[config.mk]
export PLATFORM = asap7
export DESIGN_NAME = mem_stage_lsu
export DESIGN_NICKNAME = d
export VERILOG_FILES = /design/src/rtl/mem_stage_lsu.sv
export SDC_FILE = /design/constraint.sdc
export NUM_CORES = 1
export LEC_CHECK = 0
export BUFFER_PORTS_ARGS = -buffer_cell BUFx2_ASAP7_75t_R
export CAP_MARGIN = 5
export CORE_ASPECT_RATIO = 1.25
export CORE_MARGIN = 1.5
export CORE_UTILIZATION = 55
export CORNER = BC
export CTS_CLUSTER_DIAMETER = 50
export DETAILED_ROUTE_END_ITERATION = 12
export PLACE_DENSITY = 0.83
export SLEW_MARGIN = 40
export SYNTH_ARGS = -nofsm -noshare
export SYNTH_HDL_FRONTEND = slang
export SYNTH_SLANG_ARGS = --single-unit
[constraint.sdc]
# times in ps, capacitances in fF
create_clock -name clk -period 240 [get_ports clk]
set_clock_uncertainty 10 [all_clocks]
set_input_delay 36 -clock clk [delete_from_list [all_inputs] [get_ports clk]]
set_output_delay 36 -clock clk [all_outputs]
set_load 10 [all_outputs]
[src/rtl/mem_stage_lsu.sv]
// Memory-stage load/store unit: dmem req/gnt/rvalid handshake, store lane steering,
// load align/extend and the MEM/WB register. Optional feature macro: MISALIGN_TRAP_EN.
module mem_stage_lsu #(
    parameter int unsigned XLEN = 32
) (
    input  logic            clk,
    input  logic            rst_n,
    input  logic [XLEN-1:0] mem_result,
    input  logic [XLEN-1:0] mem_op2_selected,
    input  logic            mem_memory_write,
    input  logic [2:0]      mem_memory_load_type,
    input  logic [1:0]      mem_memory_store_type,
    input  logic            mem_mem_read,
    input  logic            mem_wb_reg_file,
    input  logic [4:0]      mem_wb_rd,
    output logic            dmem_req,
    output logic            dmem_we,
    output logic [XLEN-1:0] dmem_addr,
    output logic [3:0]      dmem_be,
    output logic [XLEN-1:0] dmem_wdata,
    input  logic            dmem_gnt,
    input  logic            dmem_rvalid,
    input  logic [XLEN-1:0] dmem_rdata,
    output logic            lsu_stall,
`ifdef MISALIGN_TRAP_EN
    output logic            lsu_misalign,
`endif
    output logic [XLEN-1:0] wb_result,
    output logic            wb_reg_file,
    output logic [4:0]      wb_rd
);

    localparam int unsigned BE_W = XLEN / 8;

    localparam logic [2:0] LT_LB  = 3'b000;
    localparam logic [2:0] LT_LH  = 3'b001;
    localparam logic [2:0] LT_LW  = 3'b010;
    localparam logic [2:0] LT_LBU = 3'b100;
    localparam logic [2:0] LT_LHU = 3'b101;

    localparam logic [1:0] ST_SB = 2'b00;
    localparam logic [1:0] ST_SH = 2'b01;
    localparam logic [1:0] ST_SW = 2'b10;

    typedef enum logic [1:0] {
        S_IDLE,
        S_REQ,
        S_WAIT_R,
        S_DONE
    } state_t;

    state_t            r_state;
    state_t            w_state_nxt;
    logic              w_stall;

    logic              w_access;
    logic [1:0]        w_addr_lo;
    logic [BE_W-1:0]   w_be;
    logic [XLEN-1:0]   w_wdata;
    logic              w_misalign;
    logic [7:0]        w_lane_byte;
    logic [15:0]       w_lane_half;
    logic [XLEN-1:0]   w_load_data;

    logic              r_dmem_we;
    logic [XLEN-1:0]   r_dmem_addr;
    logic [BE_W-1:0]   r_dmem_be;
    logic [XLEN-1:0]   r_dmem_wdata;
    logic              r_is_load;
    logic              r_misalign;
    logic [1:0]        r_addr_lo;
    logic [2:0]        r_load_type;
    logic [XLEN-1:0]   r_load_buf;
    logic [XLEN-1:0]   r_wb_result;
    logic              r_wb_reg_file;
    logic [4:0]        r_wb_rd;

    assign w_access  = mem_mem_read | mem_memory_write;
    assign w_addr_lo = mem_result[1:0];

    // Store lane steering from the byte offset of the current instruction
    always_comb begin
        w_be    = '0;
        w_wdata = mem_op2_selected;
        case (mem_memory_store_type)
            ST_SB: begin
                w_be    = 4'b0001 << w_addr_lo;
                w_wdata = {4{mem_op2_selected[7:0]}};
            end
            ST_SH: begin
                w_be    = 4'b0011 << {w_addr_lo[1], 1'b0};
                w_wdata = {2{mem_op2_selected[15:0]}};
            end
            ST_SW:   w_be = 4'b1111;
            default: w_be = '0;
        endcase
    end

    // Misalignment only diverts the access when the trap build is selected
    always_comb begin
        w_misalign = 1'b0;
`ifdef MISALIGN_TRAP_EN
        if (mem_memory_write) begin
            w_misalign = ((mem_memory_store_type == ST_SH) && w_addr_lo[0]) ||
                         ((mem_memory_store_type == ST_SW) && (w_addr_lo != 2'b00));
        end else begin
            w_misalign = (((mem_memory_load_type == LT_LH) || (mem_memory_load_type == LT_LHU))
                          && w_addr_lo[0]) ||
                         ((mem_memory_load_type == LT_LW) && (w_addr_lo != 2'b00));
        end
`endif
    end

    // Load alignment uses the offset/type latched when the access started
    always_comb begin
        w_lane_byte = dmem_rdata[7:0];
        case (r_addr_lo)
            2'd0:    w_lane_byte = dmem_rdata[7:0];
            2'd1:    w_lane_byte = dmem_rdata[15:8];
            2'd2:    w_lane_byte = dmem_rdata[23:16];
            default: w_lane_byte = dmem_rdata[31:24];
        endcase
        w_lane_half = r_addr_lo[1] ? dmem_rdata[31:16] : dmem_rdata[15:0];
        case (r_load_type)
            LT_LB:   w_load_data = {{24{w_lane_byte[7]}}, w_lane_byte};
            LT_LH:   w_load_data = {{16{w_lane_half[15]}}, w_lane_half};
            LT_LBU:  w_load_data = {24'd0, w_lane_byte};
            LT_LHU:  w_load_data = {16'd0, w_lane_half};
            LT_LW:   w_load_data = dmem_rdata;
            default: w_load_data = dmem_rdata;
        endcase
    end

    always_ff @(posedge clk or negedge rst_n) begin
        if (!rst_n) r_state <= S_IDLE;
        else        r_state <= w_state_nxt;
    end

    always_comb begin
        w_state_nxt = r_state;
        w_stall     = 1'b0;
        case (r_state)
            S_IDLE: begin
                if (w_access) begin
                    w_stall     = 1'b1;
                    w_state_nxt = w_misalign ? S_DONE : S_REQ;
                end
            end
            S_REQ: begin
                w_stall = 1'b1;
                if (dmem_gnt) w_state_nxt = r_is_load ? S_WAIT_R : S_DONE;
            end
            S_WAIT_R: begin
                w_stall = 1'b1;
                if (dmem_rvalid) w_state_nxt = S_DONE;
            end
            S_DONE:  w_state_nxt = S_IDLE;
            default: w_state_nxt = S_IDLE;
        endcase
    end

    // Bus fields are latched on entry so they stay stable across gnt wait states
    always_ff @(posedge clk or negedge rst_n) begin
        if (!rst_n) begin
            r_dmem_we    <= 1'b0;
            r_dmem_addr  <= '0;
            r_dmem_be    <= '0;
            r_dmem_wdata <= '0;
            r_is_load    <= 1'b0;
            r_misalign   <= 1'b0;
            r_addr_lo    <= 2'b00;
            r_load_type  <= 3'b111;
            r_load_buf   <= '0;
        end else begin
            if ((r_state == S_IDLE) && w_access) begin
                r_dmem_we    <= mem_memory_write;
                r_dmem_addr  <= {mem_result[XLEN-1:2], 2'b00};
                r_dmem_be    <= mem_memory_write ? w_be : {BE_W{1'b1}};
                r_dmem_wdata <= mem_memory_write ? w_wdata : '0;
                r_is_load    <= ~mem_memory_write;
                r_misalign   <= w_misalign;
                r_addr_lo    <= w_addr_lo;
                r_load_type  <= mem_memory_load_type;
            end
            if ((r_state == S_WAIT_R) && dmem_rvalid) r_load_buf <= w_load_data;
        end
    end

    // MEM/WB: pass-through when idle, result on DONE, bubble while stalled
    always_ff @(posedge clk or negedge rst_n) begin
        if (!rst_n) begin
            r_wb_result   <= '0;
            r_wb_reg_file <= 1'b0;
            r_wb_rd       <= '0;
        end else begin
            case (r_state)
                S_IDLE: begin
                    if (!w_access) begin
                        r_wb_result   <= mem_result;
                        r_wb_reg_file <= mem_wb_reg_file;
                        r_wb_rd       <= mem_wb_rd;
                    end else begin
                        r_wb_reg_file <= 1'b0;
                    end
                end
                S_DONE: begin
                    r_wb_result   <= r_is_load ? r_load_buf : mem_result;
                    r_wb_reg_file <= mem_wb_reg_file & ~r_misalign;
                    r_wb_rd       <= mem_wb_rd;
                end
                default: r_wb_reg_file <= 1'b0;
            endcase
        end
    end

    assign dmem_req    = (r_state == S_REQ);
    assign dmem_we     = r_dmem_we;
    assign dmem_addr   = r_dmem_addr;
    assign dmem_be     = r_dmem_be;
    assign dmem_wdata  = r_dmem_wdata;
    assign lsu_stall   = w_stall & rst_n;
    assign wb_result   = r_wb_result;
    assign wb_reg_file = r_wb_reg_file;
    assign wb_rd       = r_wb_rd;
`ifdef MISALIGN_TRAP_EN
    assign lsu_misalign = (r_state == S_DONE) & r_misalign;
`endif

endmodule

Word level (Yosys, flattened, before mapping)
Index checks and enable logic that the tools add are counted.
{"block": "totals", "in_bits": 113, "ff_bits": 145}
{"block": "classes", "n_reduce_logical": 10, "mux": 21, "n_eq_ne": 14, "bitwise_logic": 3, "shifts": 2}
{"cell": "32-bit one-hot mux with 2 select lines", "n": 2}
{"cell": "32-bit one-hot mux with 4 select lines", "n": 1}
{"cell": "32-bit two-way mux", "n": 3}
{"cell": "8-bit one-hot mux with 3 select lines", "n": 1}
{"cell": "16-bit two-way mux", "n": 1}
{"cell": "4-bit one-hot mux with 3 select lines", "n": 1}
{"cell": "5-bit one-hot mux with 2 select lines", "n": 1}
{"cell": "2-bit equality test, second input constant", "n": 4}
{"cell": "2-bit one-hot mux with 4 select lines", "n": 1}
{"cell": "2-bit by 1-bit equality test with 1-bit output, second input constant", "n": 3}
{"cell": "3-bit equality test, second input constant", "n": 2}
{"cell": "2-bit logical NOT", "n": 3}
{"cell": "2-bit two-way mux", "n": 3}
{"cell": "2-bit != test, second input constant", "n": 3}
{"cell": "5-bit two-way mux", "n": 1}
{"cell": "4-bit two-way mux", "n": 1}
{"cell": "1-bit one-hot mux with 2 select lines", "n": 2}
{"cell": "1-bit by 2-bit left shift with 4-bit output, first input constant", "n": 1}
{"cell": "2-bit by 2-bit left shift with 4-bit output, first input constant", "n": 1}
{"cell": "3-bit by 1-bit equality test with 1-bit output, second input constant", "n": 1}
{"cell": "3-bit logical NOT", "n": 1}
{"cell": "1-bit two-way mux", "n": 3}
{"cell": "3-bit AND reduction", "n": 1}
{"cell": "1-bit logical AND", "n": 2}
{"cell": "7 further kinds", "n": 7}

Depth between registers and ports, before layout
Gate-level depths: netlist (run 1).
{"block": "depth", "depth_word": 4, "ltp_mapped": 7, "depth_no_buf": 4}

Least setup slack after synthesis (run 1)
OpenSTA, ideal clock, no wires.
{"block": "synth_timing", "path_kind": "reg-to-output", "start": "reg r_state[1]", "end": "out lsu_stall", "path_slack_ps": 53.1, "arrival_ps": 140.9, "n_path_buf": 2, "required_ps": 194.0, "stages_incl_launch_ff": 6, "cell_sequence": "DFFASRHQNx1 > BUFx4f > AND2x4 > AOI21x1 > BUFx2 > AND2x2"}
{"block": "synth_via", "elab_chain_len": 4, "elab_cells_between_ends": 6, "classes_between": "eq/ne (2); mux (1); bitwise (1); reduce/logical (2)"}
{"item": "start: declaration", "line_no": "52", "source": "state_t r_state;"}
{"item": "start signal: assignment", "line_no": "136", "source": "else r_state <= w_state_nxt;"}
{"item": "2-bit by 1-bit equality test with 1-bit output or 2-bit equality test (tied branches)", "line_no": "142", "source": "case (r_state)"}
{"item": "2-bit OR reduction (no line)"}
{"item": "1-bit one-hot mux with 2 select lines (*)", "line_no": "142"}
{"item": "1-bit bitwise AND (*)", "line_no": "221", "source": "assign lsu_stall = w_stall & rst_n;"}
{"item": "end: declaration", "line_no": "24", "source": "output logic lsu_stall,"}
Every way passes the cells marked *; elsewhere a longest branch is shown, timed or not.

Worst setup path after layout (run 1)
{"block": "layout_timing", "start": "reg r_state[1]", "end": "reg r_wb_result[11], in the netlist wb_result[11]"}
{"block": "layout_via", "elab_chain_len": 3, "elab_cells_between_ends": 6, "classes_between": "eq/ne (2); mux (1); reduce/logical (3)"}
{"item": "2-bit equality test or 2-bit logical NOT (tied branches)", "line_no": "196", "source": "case (r_state)"}
{"item": "2-bit nonzero test (no line) or 2-bit != test (tied branches)"}
{"item": "2-bit AND reduction (no line)"}
{"item": "end signal: assignment", "line_no": "199", "source": "r_wb_result <= mem_result;"}
{"item": "end signal: assignment", "line_no": "207", "source": "r_wb_result <= r_is_load ? r_load_buf : mem_result;"}
{"item": "end: declaration", "line_no": "74", "source": "logic [XLEN-1:0] r_wb_result;"}
Parallel ways exist; a longest one is shown, timed or not.
A chain may end at the register's enable or synchronous reset.

==> results of run 1 <==
final timing paths:
path                             endpoint  slack (ps)  cells past startpoint
max reg2reg                 wb_result[11]           2                      6
min reg2reg                r_load_buf[11]          28                      1
max                         wb_result[11]           2                      6
min in group asynchronous   dmem_addr[31]           7                      4
min                         r_load_buf[6]           3                      5
max in group asynchronous  r_load_buf[15]         122                      6
worst max-delay path, stage by stage (launching register included):
cell and delay, ps:
DFFASRHQNx1 48, BUFx3 19, BUFx3 17, OR3x2 27, BUFx6f 21, OA211x2 43
AOI21x1 10
kinds of logic (layout without fill, tap and decap cells):
kind of cell / Yosys count / in the layout / synth area share
AO/OA/AOI/OAI: 266 / 266 / 0.270
buffers and inverters: 192 / 574 / 0.0974
AND/OR/NAND/NOR: 182 / 183 / 0.143
flip-flops: 145 / 145 / 0.489
other: 2 / 147 / 0.000778
sequential cells by signal (all words and copies together), names as in the netlist:
name,count
dmem_wdata,32
r_load_buf,32
wb_result,32
dmem_addr,30
wb_rd,5
dmem_be,4
r_load_type,3
r_addr_lo,2
r_state,2
dmem_we,1
r_is_load,1
wb_reg_file,1
synthesized netlist by cell type (8+ instances only):
master | number | area share
AOI21x1 | 34 | 0.035
BUFx3 | 13 | 0.010
OR2x2 | 22 | 0.017
OR3x1 | 8 | 0.0062
INVx1 | 128 | 0.050
OA21x2 | 35 | 0.032
BUFx2 | 41 | 0.027
AO32x1 | 32 | 0.033
NOR2x1 | 8 | 0.0062
AO221x1 | 17 | 0.022
AND2x2 | 65 | 0.051
DFFASRHQNx1 | 145 | 0.49
AOI22x1 | 11 | 0.014
OA211x2 | 36 | 0.037
AO21x1 | 78 | 0.061
NAND2x1 | 69 | 0.054
stage by stage:
stage	cells	hold slack [ps]	setup TNS [ps]	utilization	total power [uW]
after floorplan	932	0.208	0	-	4650
after global placement	1229	27.6	0	0.678	5200
after detailed placement	1229	27.9	0	0.678	5230
after CTS	1414	0.0865	0	0.766	6300
after global routing	1431	-0.191	-4.91	0.774	6510
final	1431	2.70	0	0.774	6340
layer usage:
metal	routed length (um)	share of wire	GRT usage
M7	0	0	0
M6	0	0	0
M5	134	0.044	0.0371
M4	444	0.15	0.0523
M3	1560	0.52	0.254
M2	881	0.29	0.238
repair_timing:
item / in CTS / in global routing
setup buffers: 7 / 2
resized for setup: 5 / 5
setup endpoints to repair: 1 / 2
pin swaps: 1 / 1
endpoints found under the hold margin: 241 / 18
hold buffers: 145 / 14
cloned: 1 / 0
power breakdown:
group | internal [uW] | leakage [uW] | total, uW | switching (uW)
Sequential | 1560 | 0.0170 | 1830 | 264
Clock | 494 | 0.00477 | 921 | 427
Combinational | 1290 | 0.0543 | 3590 | 2300
Total | 3350 | 0.0761 | 6340 | 2990
final cells by class:
class	instances	area [sq um]	area share
sequential	145	55.0	0.356
multi-input combinational	449	46.7	0.302
timing repair buffer	412	31.2	0.202
tie	147	6.43	0.0416
inverter	130	5.72	0.0370
clock buffer	19	3.83	0.0248
tap	116	3.38	0.0219
clock inverter	13	2.23	0.0144
layout by cell type, fill, tap and decap left out, types with 22 or more instances in the layout:
cell and count:
DFFASRHQNx1 145, BUFx2 375, AND2x2 65, TIEHIx1 145, NAND2x1 69, INVx1 128
AOI21x1 34, OA21x2 35, AO32x1 32, AO21x1 78, BUFx3 29, OA211x2 36
OR2x2 22
==> results.sh, run 1 <==
export IMPL_cts_root_buf="BUFx4"
export IMPL_synth_seq_area_share=0.489
export IMPL_dp_slack_ps=26.9
export IMPL_hpwl_mm=2.09
export IMPL_power_density_mw_per_mm2=41000
export IMPL_crit_path_end_kind="flop"
export IMPL_port_buffers=219
export IMPL_r2r_start="r_state[1]"
export IMPL_core_sq_um=200
export IMPL_die_w_um=15.8
export IMPL_clkLatencyLatePin_ps=63
export IMPL_criticalPathCategory="reg2reg"
export IMPL_required_ps=277
export IMPL_finalCritPeriodShare=0.990
export IMPL_p_leak_uw=0.0761
export IMPL_area_growth_pct=37.4
export IMPL_vias=9666
export IMPL_synthesis_instances=787
export IMPL_viasPerCell=6.75
export IMPL_cts_buffers=17
export IMPL_grt_max_degree=99
export IMPL_cts_sinks=145
export IMPL_drive_gt1_frac=0.474
export IMPL_hold_start="dmem_rdata[6]"
export IMPL_design_area_sq_um=154
export IMPL_firstDrtPassIters=4
export IMPL_fmax_mhz=4210
export IMPL_cp_start_kind="flop"
export IMPL_num_fill_cells=929
export IMPL_wl_mm=3.02
export IMPL_fin_ws_ps=2.34
export IMPL_period_minus_slack_ps=238
export IMPL_finalSetupViolCount=0
export IMPL_grt_usage=0.119
export IMPL_slew_violations=0
export IMPL_relSlewSlack=0.592
export IMPL_pin_count=222
export IMPL_overflow=0
export IMPL_place_gp_congestion=0.584
export IMPL_ant_nets=0
export IMPL_grt_pass1_wl_mm=4.59
export IMPL_peakVddDrop_v=0.0109
export IMPL_fp_dieArea_sq_um=300
export IMPL_hp_class="in2reg"
export IMPL_yosysWarnings=1
export IMPL_layout_nets=1415
export IMPL_outcome="complete, no violations"
export IMPL_drc=0
export IMPL_initial_core_util=0.563
export IMPL_clkTransAtPathRegs_ps=13
export IMPL_drtIter0Drc=275
export IMPL_cap_violations=0
export IMPL_grt_pass1_vias=9040
export IMPL_synthArstFlopShare=1.00
export IMPL_rsz0062_at_grt="yes"
export IMPL_netlist_cell_type_count=32
export IMPL_synth_avg_cell_area_sq_um=0.143
export IMPL_die_h_um=19.0
export IMPL_crit_fanout=47
export IMPL_ys_ff_latch=145
export IMPL_diodes=0
export IMPL_cp_arrival_ps=274
export IMPL_post_drt_wl_per_cell_um=2.11
export IMPL_ctsHtreeMaxLevel=4
export IMPL_crit_start="r_state[1]"
export IMPL_placed_cell_area_sq_um=135
export IMPL_syn_cell_area_sq_um=112
export IMPL_cts_tree="built"
export IMPL_cts_buffer_depth=2
export IMPL_finalHoldViolations=0
export IMPL_worstMarginPinSlew_ps=130
export IMPL_ys_flop_type="DFFASRHQNx1"
export IMPL_fp_row_count=58
Power figures use the tool's default switching activity.
==> run 2: changes to the inputs <==
MAX_ROUTING_LAYER = M5   (was default)
==> run 2 against run 1 <==
The flow now finishes with violations (hold timing, setup timing). Non-clock buffer count shrank 10. Clock power fell by 1%. Cell area shrank 0.74%. Worst hold slack got worse by 6.7 ps. Combinational power is essentially flat. Register-to-register slack got worse by 8 ps. First-iteration DRC count up 1.1%. Via count decreased by 0.57%. Sequential power about the same. Die area is the same. Critical endpoint is now wb_result[12]. Highest routed layer unchanged.
==> results.sh, run 2 (same netlist as run 1, synthesis figures left out) <==
export IMPL_hpwl_mm=2.08
export IMPL_drc=0
export IMPL_drive_gt1_frac=0.470
export IMPL_layout_common_cells="367 x BUFx2, 145 x DFFASRHQNx1, 145 x TIEHIx1, 128 x INVx1, 78 x AO21x1"
export IMPL_firstDrtPassIters=4
export IMPL_cts_root_buf="BUFx4"
export IMPL_cp_start_kind="flop"
export IMPL_relSlewSlack=0.386
export IMPL_cts_buffers=17
export IMPL_violations="hold timing, setup timing"
export IMPL_vias=9611
export IMPL_layout_commonest_cell="BUFx2"
export IMPL_crit_fanout=47
export IMPL_cts_buffer_depth=2
export IMPL_pin_count=222
export IMPL_intPower_uw=3320
export IMPL_p_leak_uw=0.0752
export IMPL_die_h_um=19.0
export IMPL_overflow=0
export IMPL_fp_row_count=58
export IMPL_place_gp_congestion=0.645
export IMPL_grt_pass1_wl_mm=4.61
export IMPL_required_ps=278
export IMPL_regArea_sq_um=55.0
export IMPL_hp_class="in2async"
export IMPL_grt_max_degree=99
export IMPL_viasPerCell=6.76
export IMPL_multi_input_area_sq_um=46.7
export IMPL_core_sq_um=200
export IMPL_clkTransAtPathRegs_ps=13
export IMPL_diodes=0
export IMPL_finalHoldViolations=2
export IMPL_slew_violations=0
export IMPL_crit_path_end_kind="flop"
export IMPL_fmax_mhz=4080
export IMPL_peakVddDrop_v=0.0126
export IMPL_fin_ws_ps=-5.40
export IMPL_grt_usage=0.156
export IMPL_cap_violations=0
export IMPL_ctsHtreeMaxLevel=4
export IMPL_post_drt_wl_per_cell_um=2.12
export IMPL_area_growth_pct=36.4
export IMPL_port_buffers=219
export IMPL_finalSetupViolCount=8
export IMPL_cts_tree="built"
export IMPL_p_clk_frac=0.144
export IMPL_rsz0062_at_grt="yes"
export IMPL_dp_slack_ps=26.1
export IMPL_initial_core_util=0.563
export IMPL_num_fill_cells=964
export IMPL_finalCritPeriodShare=1.02
export IMPL_power_frac_comb=0.566
export IMPL_cts_sinks=145
export IMPL_switching_power_uw=2980
export IMPL_fp_dieArea_sq_um=300
export IMPL_utilization=0.768
export IMPL_wl_mm=3.01
export IMPL_power_density_mw_per_mm2=41100
export IMPL_worstMarginPinSlew_ps=196
export IMPL_ant_nets=0
export IMPL_layout_nets=1405
export IMPL_criticalPathCategory="reg2reg"
export IMPL_grt_pass1_vias=8927
export IMPL_outcome="finished, violations left"
export IMPL_drtIter0Drc=278
export IMPL_clkLatencyLatePin_ps=62
export IMPL_die_w_um=15.8
export IMPL_whs_ps=-3.98
export IMPL_p_sw_frac=0.473
export IMPL_seq_power_share=0.290
export IMPL_period_minus_slack_ps=245
export IMPL_cp_arrival_ps=283
run 2: per-stage QoR:
stage	hold WS (ps)	cell area [sq um]	std cells	power, uW	TNS [ps]
2_1_floorplan	0.208	119	932	4650	0
3_3_place_gp	27.7	135	1229	5200	0
3_5_place_dp	27.9	135	1229	5230	0
4_1_cts	0.0569	153	1413	6280	-0.292
5_1_grt	-0.102	153	1421	6470	-4.43
6_report	-3.98	153	1421	6310	-30.0
run 2: final cells by class:
type	instances	share of cell area
well taps	116	0.0221
tie cells	147	0.0419
flip-flops and latches	145	0.358
clock inverters	13	0.0144
repair buffers	402	0.197
clock buffers	19	0.0246
multi-input cells	449	0.305
inverters	130	0.0373
run 2: timing repair:
action / CTS / global route
setup endpoints to repair: 1 / 10
hold endpoints to repair: 231 / 7
cloned: 1 / 0
setup buffers: 7 / 1
hold buffers: 144 / 7
pin swaps: 2 / 2
gates resized for setup: 5 / 1
run 2: per-layer routing:
metal  vias up  global-route usage  wire length (um)
M1        3512                   -                 -
M2        5144               0.250               903
M3         815               0.251              1550
M4         140              0.0473               426
M5           0              0.0359               131
M6           0                   -                 0
M7           -                   -                 0
run 2: power by group through the flow:
stage | Sequential (uW) | Combinational [uW] | Clock (uW)
after floorplan | 1790 | 2850 | 0
after global placement | 1850 | 3350 | 0
after detailed placement | 1860 | 3370 | 0
after CTS | 1830 | 3550 | 910
after global routing | 1850 | 3680 | 938
final | 1830 | 3570 | 908
run 2: worst paths after layout:
kind,start,to,slack [ps],cells past startpoint
worst max-delay path,r_state[0],wb_result[12],-5,6
worst min-delay path,rst_n,dmem_addr[28],-4,3
worst max register to register,r_state[0],wb_result[12],-5,6
worst min register to register,r_load_buf[13],r_load_buf[13],28,1
max in group asynchronous,rst_n,dmem_addr[6],157,3
min in group clk,dmem_rdata[6],r_load_buf[6],2,5
run 2: worst max-delay path: stages (launching register included):
cell         delay, ps
DFFASRHQNx1         43
BUFx3               18
BUFx3               18
OR3x2               27
BUFx6f              19
OA211x2             47
AOI21x1             10
==> run 3: changes to the inputs <==
CORE_MARGIN = 1   (was 1.5)
CORE_UTILIZATION = 49   (was 55)
PLACE_DENSITY = 0.78   (was 0.83)
REMOVE_ABC_BUFFERS = 1   (was default)
clock period = 210 ps   (was 240 ps; I/O delays follow)
==> run 3 against run 2 <==
The run ends with setup timing unresolved. Clock power is 12% higher. Utilization is 4.4 points lower. Critical path depth is 2 lower. Wire length is 1.5% higher. Via count is 5.0% higher. Sequential cell count stayed put. Sequential share of layout area is 2.3 points lower. Sequential power is 15% higher. Worst hold slack better by 6.3 ps. Critical endpoint is now lsu_stall. Cell count is 6.8% higher. Power is 20% higher. Die area is 1.8% lower.
==> results.sh, run 3 (same netlist as run 1, synthesis figures left out) <==
export IMPL_rsz0062_at_grt="yes"
export IMPL_period_minus_slack_ps=228
export IMPL_highest_layer="M5"
export IMPL_cp_arrival_ps=186
export IMPL_layout_common_cells="419 x BUFx2, 145 x DFFASRHQNx1, 145 x TIEHIx1, 128 x INVx1, 78 x AO21x1"
export IMPL_viasPerCell=6.65
export IMPL_power_frac_comb=0.587
export IMPL_hold_end="wb_result[4]"
export IMPL_intPower_uw=4140
export IMPL_p_leak_uw=0.0891
export IMPL_cts_buffer_depth=2
export IMPL_initial_core_util=0.498
export IMPL_outcome="finished, violations left"
export IMPL_r2r_start="r_state[1]"
export IMPL_cap_violations=0
export IMPL_crit_start="r_state[1]"
export IMPL_ant_nets=0
export IMPL_crit_fanout=4
export IMPL_worst_path_max_delay_cell="DFFASRHQNx1"
export IMPL_core_sq_um=226
export IMPL_criticalPathCategory="reg2out"
export IMPL_crit_path_end_kind="output pin"
export IMPL_vias=10093
export IMPL_overflow=0
export IMPL_fmax_mhz=4390
export IMPL_cp_start_kind="flop"
export IMPL_die_h_um=18.9
export IMPL_drc=0
export IMPL_finalSetupViolCount=43
export IMPL_diodes=0
export IMPL_power_density_mw_per_mm2=46100
export IMPL_pin_count=222
export IMPL_cts_buffers=17
export IMPL_hold_start="mem_result[4]"
export IMPL_seq_power_share=0.278
export IMPL_fin_ws_ps=-17.6
export IMPL_fp_row_count=62
export IMPL_r2r_cells=8
export IMPL_wl_m3_mm=1.56
export IMPL_drive_gt1_frac=0.511
export IMPL_num_fill_cells=1060
export IMPL_tns_ps=-364
export IMPL_cts_tree="built"
export IMPL_post_drt_wl_per_cell_um=2.01
export IMPL_clkTransAtPathRegs_ps=12
export IMPL_wl_m4_um=415
export IMPL_finalCritPeriodShare=1.08
export IMPL_required_ps=169
export IMPL_worstMarginPinSlew_ps=141
export IMPL_hp_class="in2reg"
export IMPL_peakVddDrop_v=0.0154
export IMPL_cts_sinks=145
export IMPL_area_growth_pct=45.6
export IMPL_p_clk_frac=0.135
export IMPL_finalHoldViolations=0
export IMPL_grt_pass1_wl_mm=4.62
export IMPL_cp_num_buf_inv=1
export IMPL_violations="setup timing"
export IMPL_layout_commonest_cell="BUFx2"
export IMPL_cts_root_buf="BUFx4"
export IMPL_critPathTopFamily="flip-flops"
export IMPL_finalNonFillerCells=1518
export IMPL_fp_dieArea_sq_um=294
export IMPL_wl_m2_um=955
export IMPL_grt_usage=0.157
export IMPL_slew_violations=0
export IMPL_clkLatencyLatePin_ps=62
export IMPL_relSlewSlack=0.558
export IMPL_path_cells="NOR2x1 > AOI21x1 > AND2x2 > BUFx6f"
export IMPL_grt_pass1_vias=9237
export IMPL_dp_cells=1253
export IMPL_cpPeakStageDelay_ps=53
export IMPL_hpwl_mm=2.02
export IMPL_dp_slack_ps=7.85
export IMPL_place_gp_congestion=0.606
export IMPL_grt_max_degree=64
export IMPL_p_sw_frac=0.451
export IMPL_ctsHtreeMaxLevel=4
export IMPL_wl_mm=3.06
export IMPL_rrSetupSlack_ps=-13
export IMPL_timing_rr_end="wb_result[23]"
export IMPL_whs_path_depth=5
export IMPL_switching_power_uw=3400
export IMPL_layout_nets=1498
export IMPL_port_buffers=219
export IMPL_drtIter0Drc=387
export IMPL_die_w_um=15.5
export IMPL_firstDrtPassIters=5
## run 3: area by class of cell
type                            instances  area (sq um)  area share
Clock inverter                          3         0.248     0.00151
Inverter                              130          5.73      0.0350
Tap cell                              124          3.62      0.0221
Clock buffer                           25          4.74      0.0290
Sequential cell                       145          55.0       0.336
Tie cell                              147          6.43      0.0393
Timing Repair Buffer                  495          40.7       0.249
Multi-Input combinational cell        449          47.2       0.289
## run 3: routing by layer
layer,vias up,global-route usage
M1,3695,-
M2,5352,0.255
M3,913,0.255
M4,133,0.0430
M5,0,0.0354
M6,0,-
M7,-,-
## run 3: what timing repair did
item	4_1_cts	5_1_grt
cloned	0	11
pin swaps	3	18
setup endpoints to repair	2	53
resized for setup	9	55
hold buffers	192	9
setup buffers	8	17
endpoints found under the hold margin	179	10
## run 3: power groups by stage
stage / registers, uW / logic [uW] / clock network [uW]
2_1_floorplan: 2120 / 3060 / 0
3_3_place_gp: 2120 / 3920 / 0
3_5_place_dp: 2120 / 3940 / 0
4_1_cts: 2090 / 4190 / 1030
5_1_grt: 2120 / 4560 / 1060
6_report: 2100 / 4430 / 1020
## run 3: worst register-to-register path, stage delays in order (launching register included)
cell and delay (ps):
DFFASRHQNx1 54, BUFx3 22, BUFx6f 13, OR3x2 37, BUFx6f 22, BUFx12f 17
NOR2x2 8, AO21x1 12, AO21x1 13
## run 3: through the flow
stage | hold slack (ps) | power (uW) | util | instance area (sq um)
global placement | 24.8 | 6030 | 0.608 | 137
CTS | 0.114 | 7310 | 0.697 | 158
global route | 0.00475 | 7740 | 0.724 | 164
finish | 2.33 | 7550 | 0.724 | 164
detailed placement | 24.8 | 6060 | 0.608 | 137
floorplan | -4.29 | 5170 | - | 114
## run 3: worst max-delay path by stage
| stage | depth (start not counted) | to |
|---|---|---|
| finish | 4 | lsu_stall |
| global route | 4 | lsu_stall |
| CTS | 4 | lsu_stall |
| detailed placement | 5 | wb_result[7] |
| global placement | 5 | wb_result[7] |
| floorplan | 4 | r_load_buf[10] |
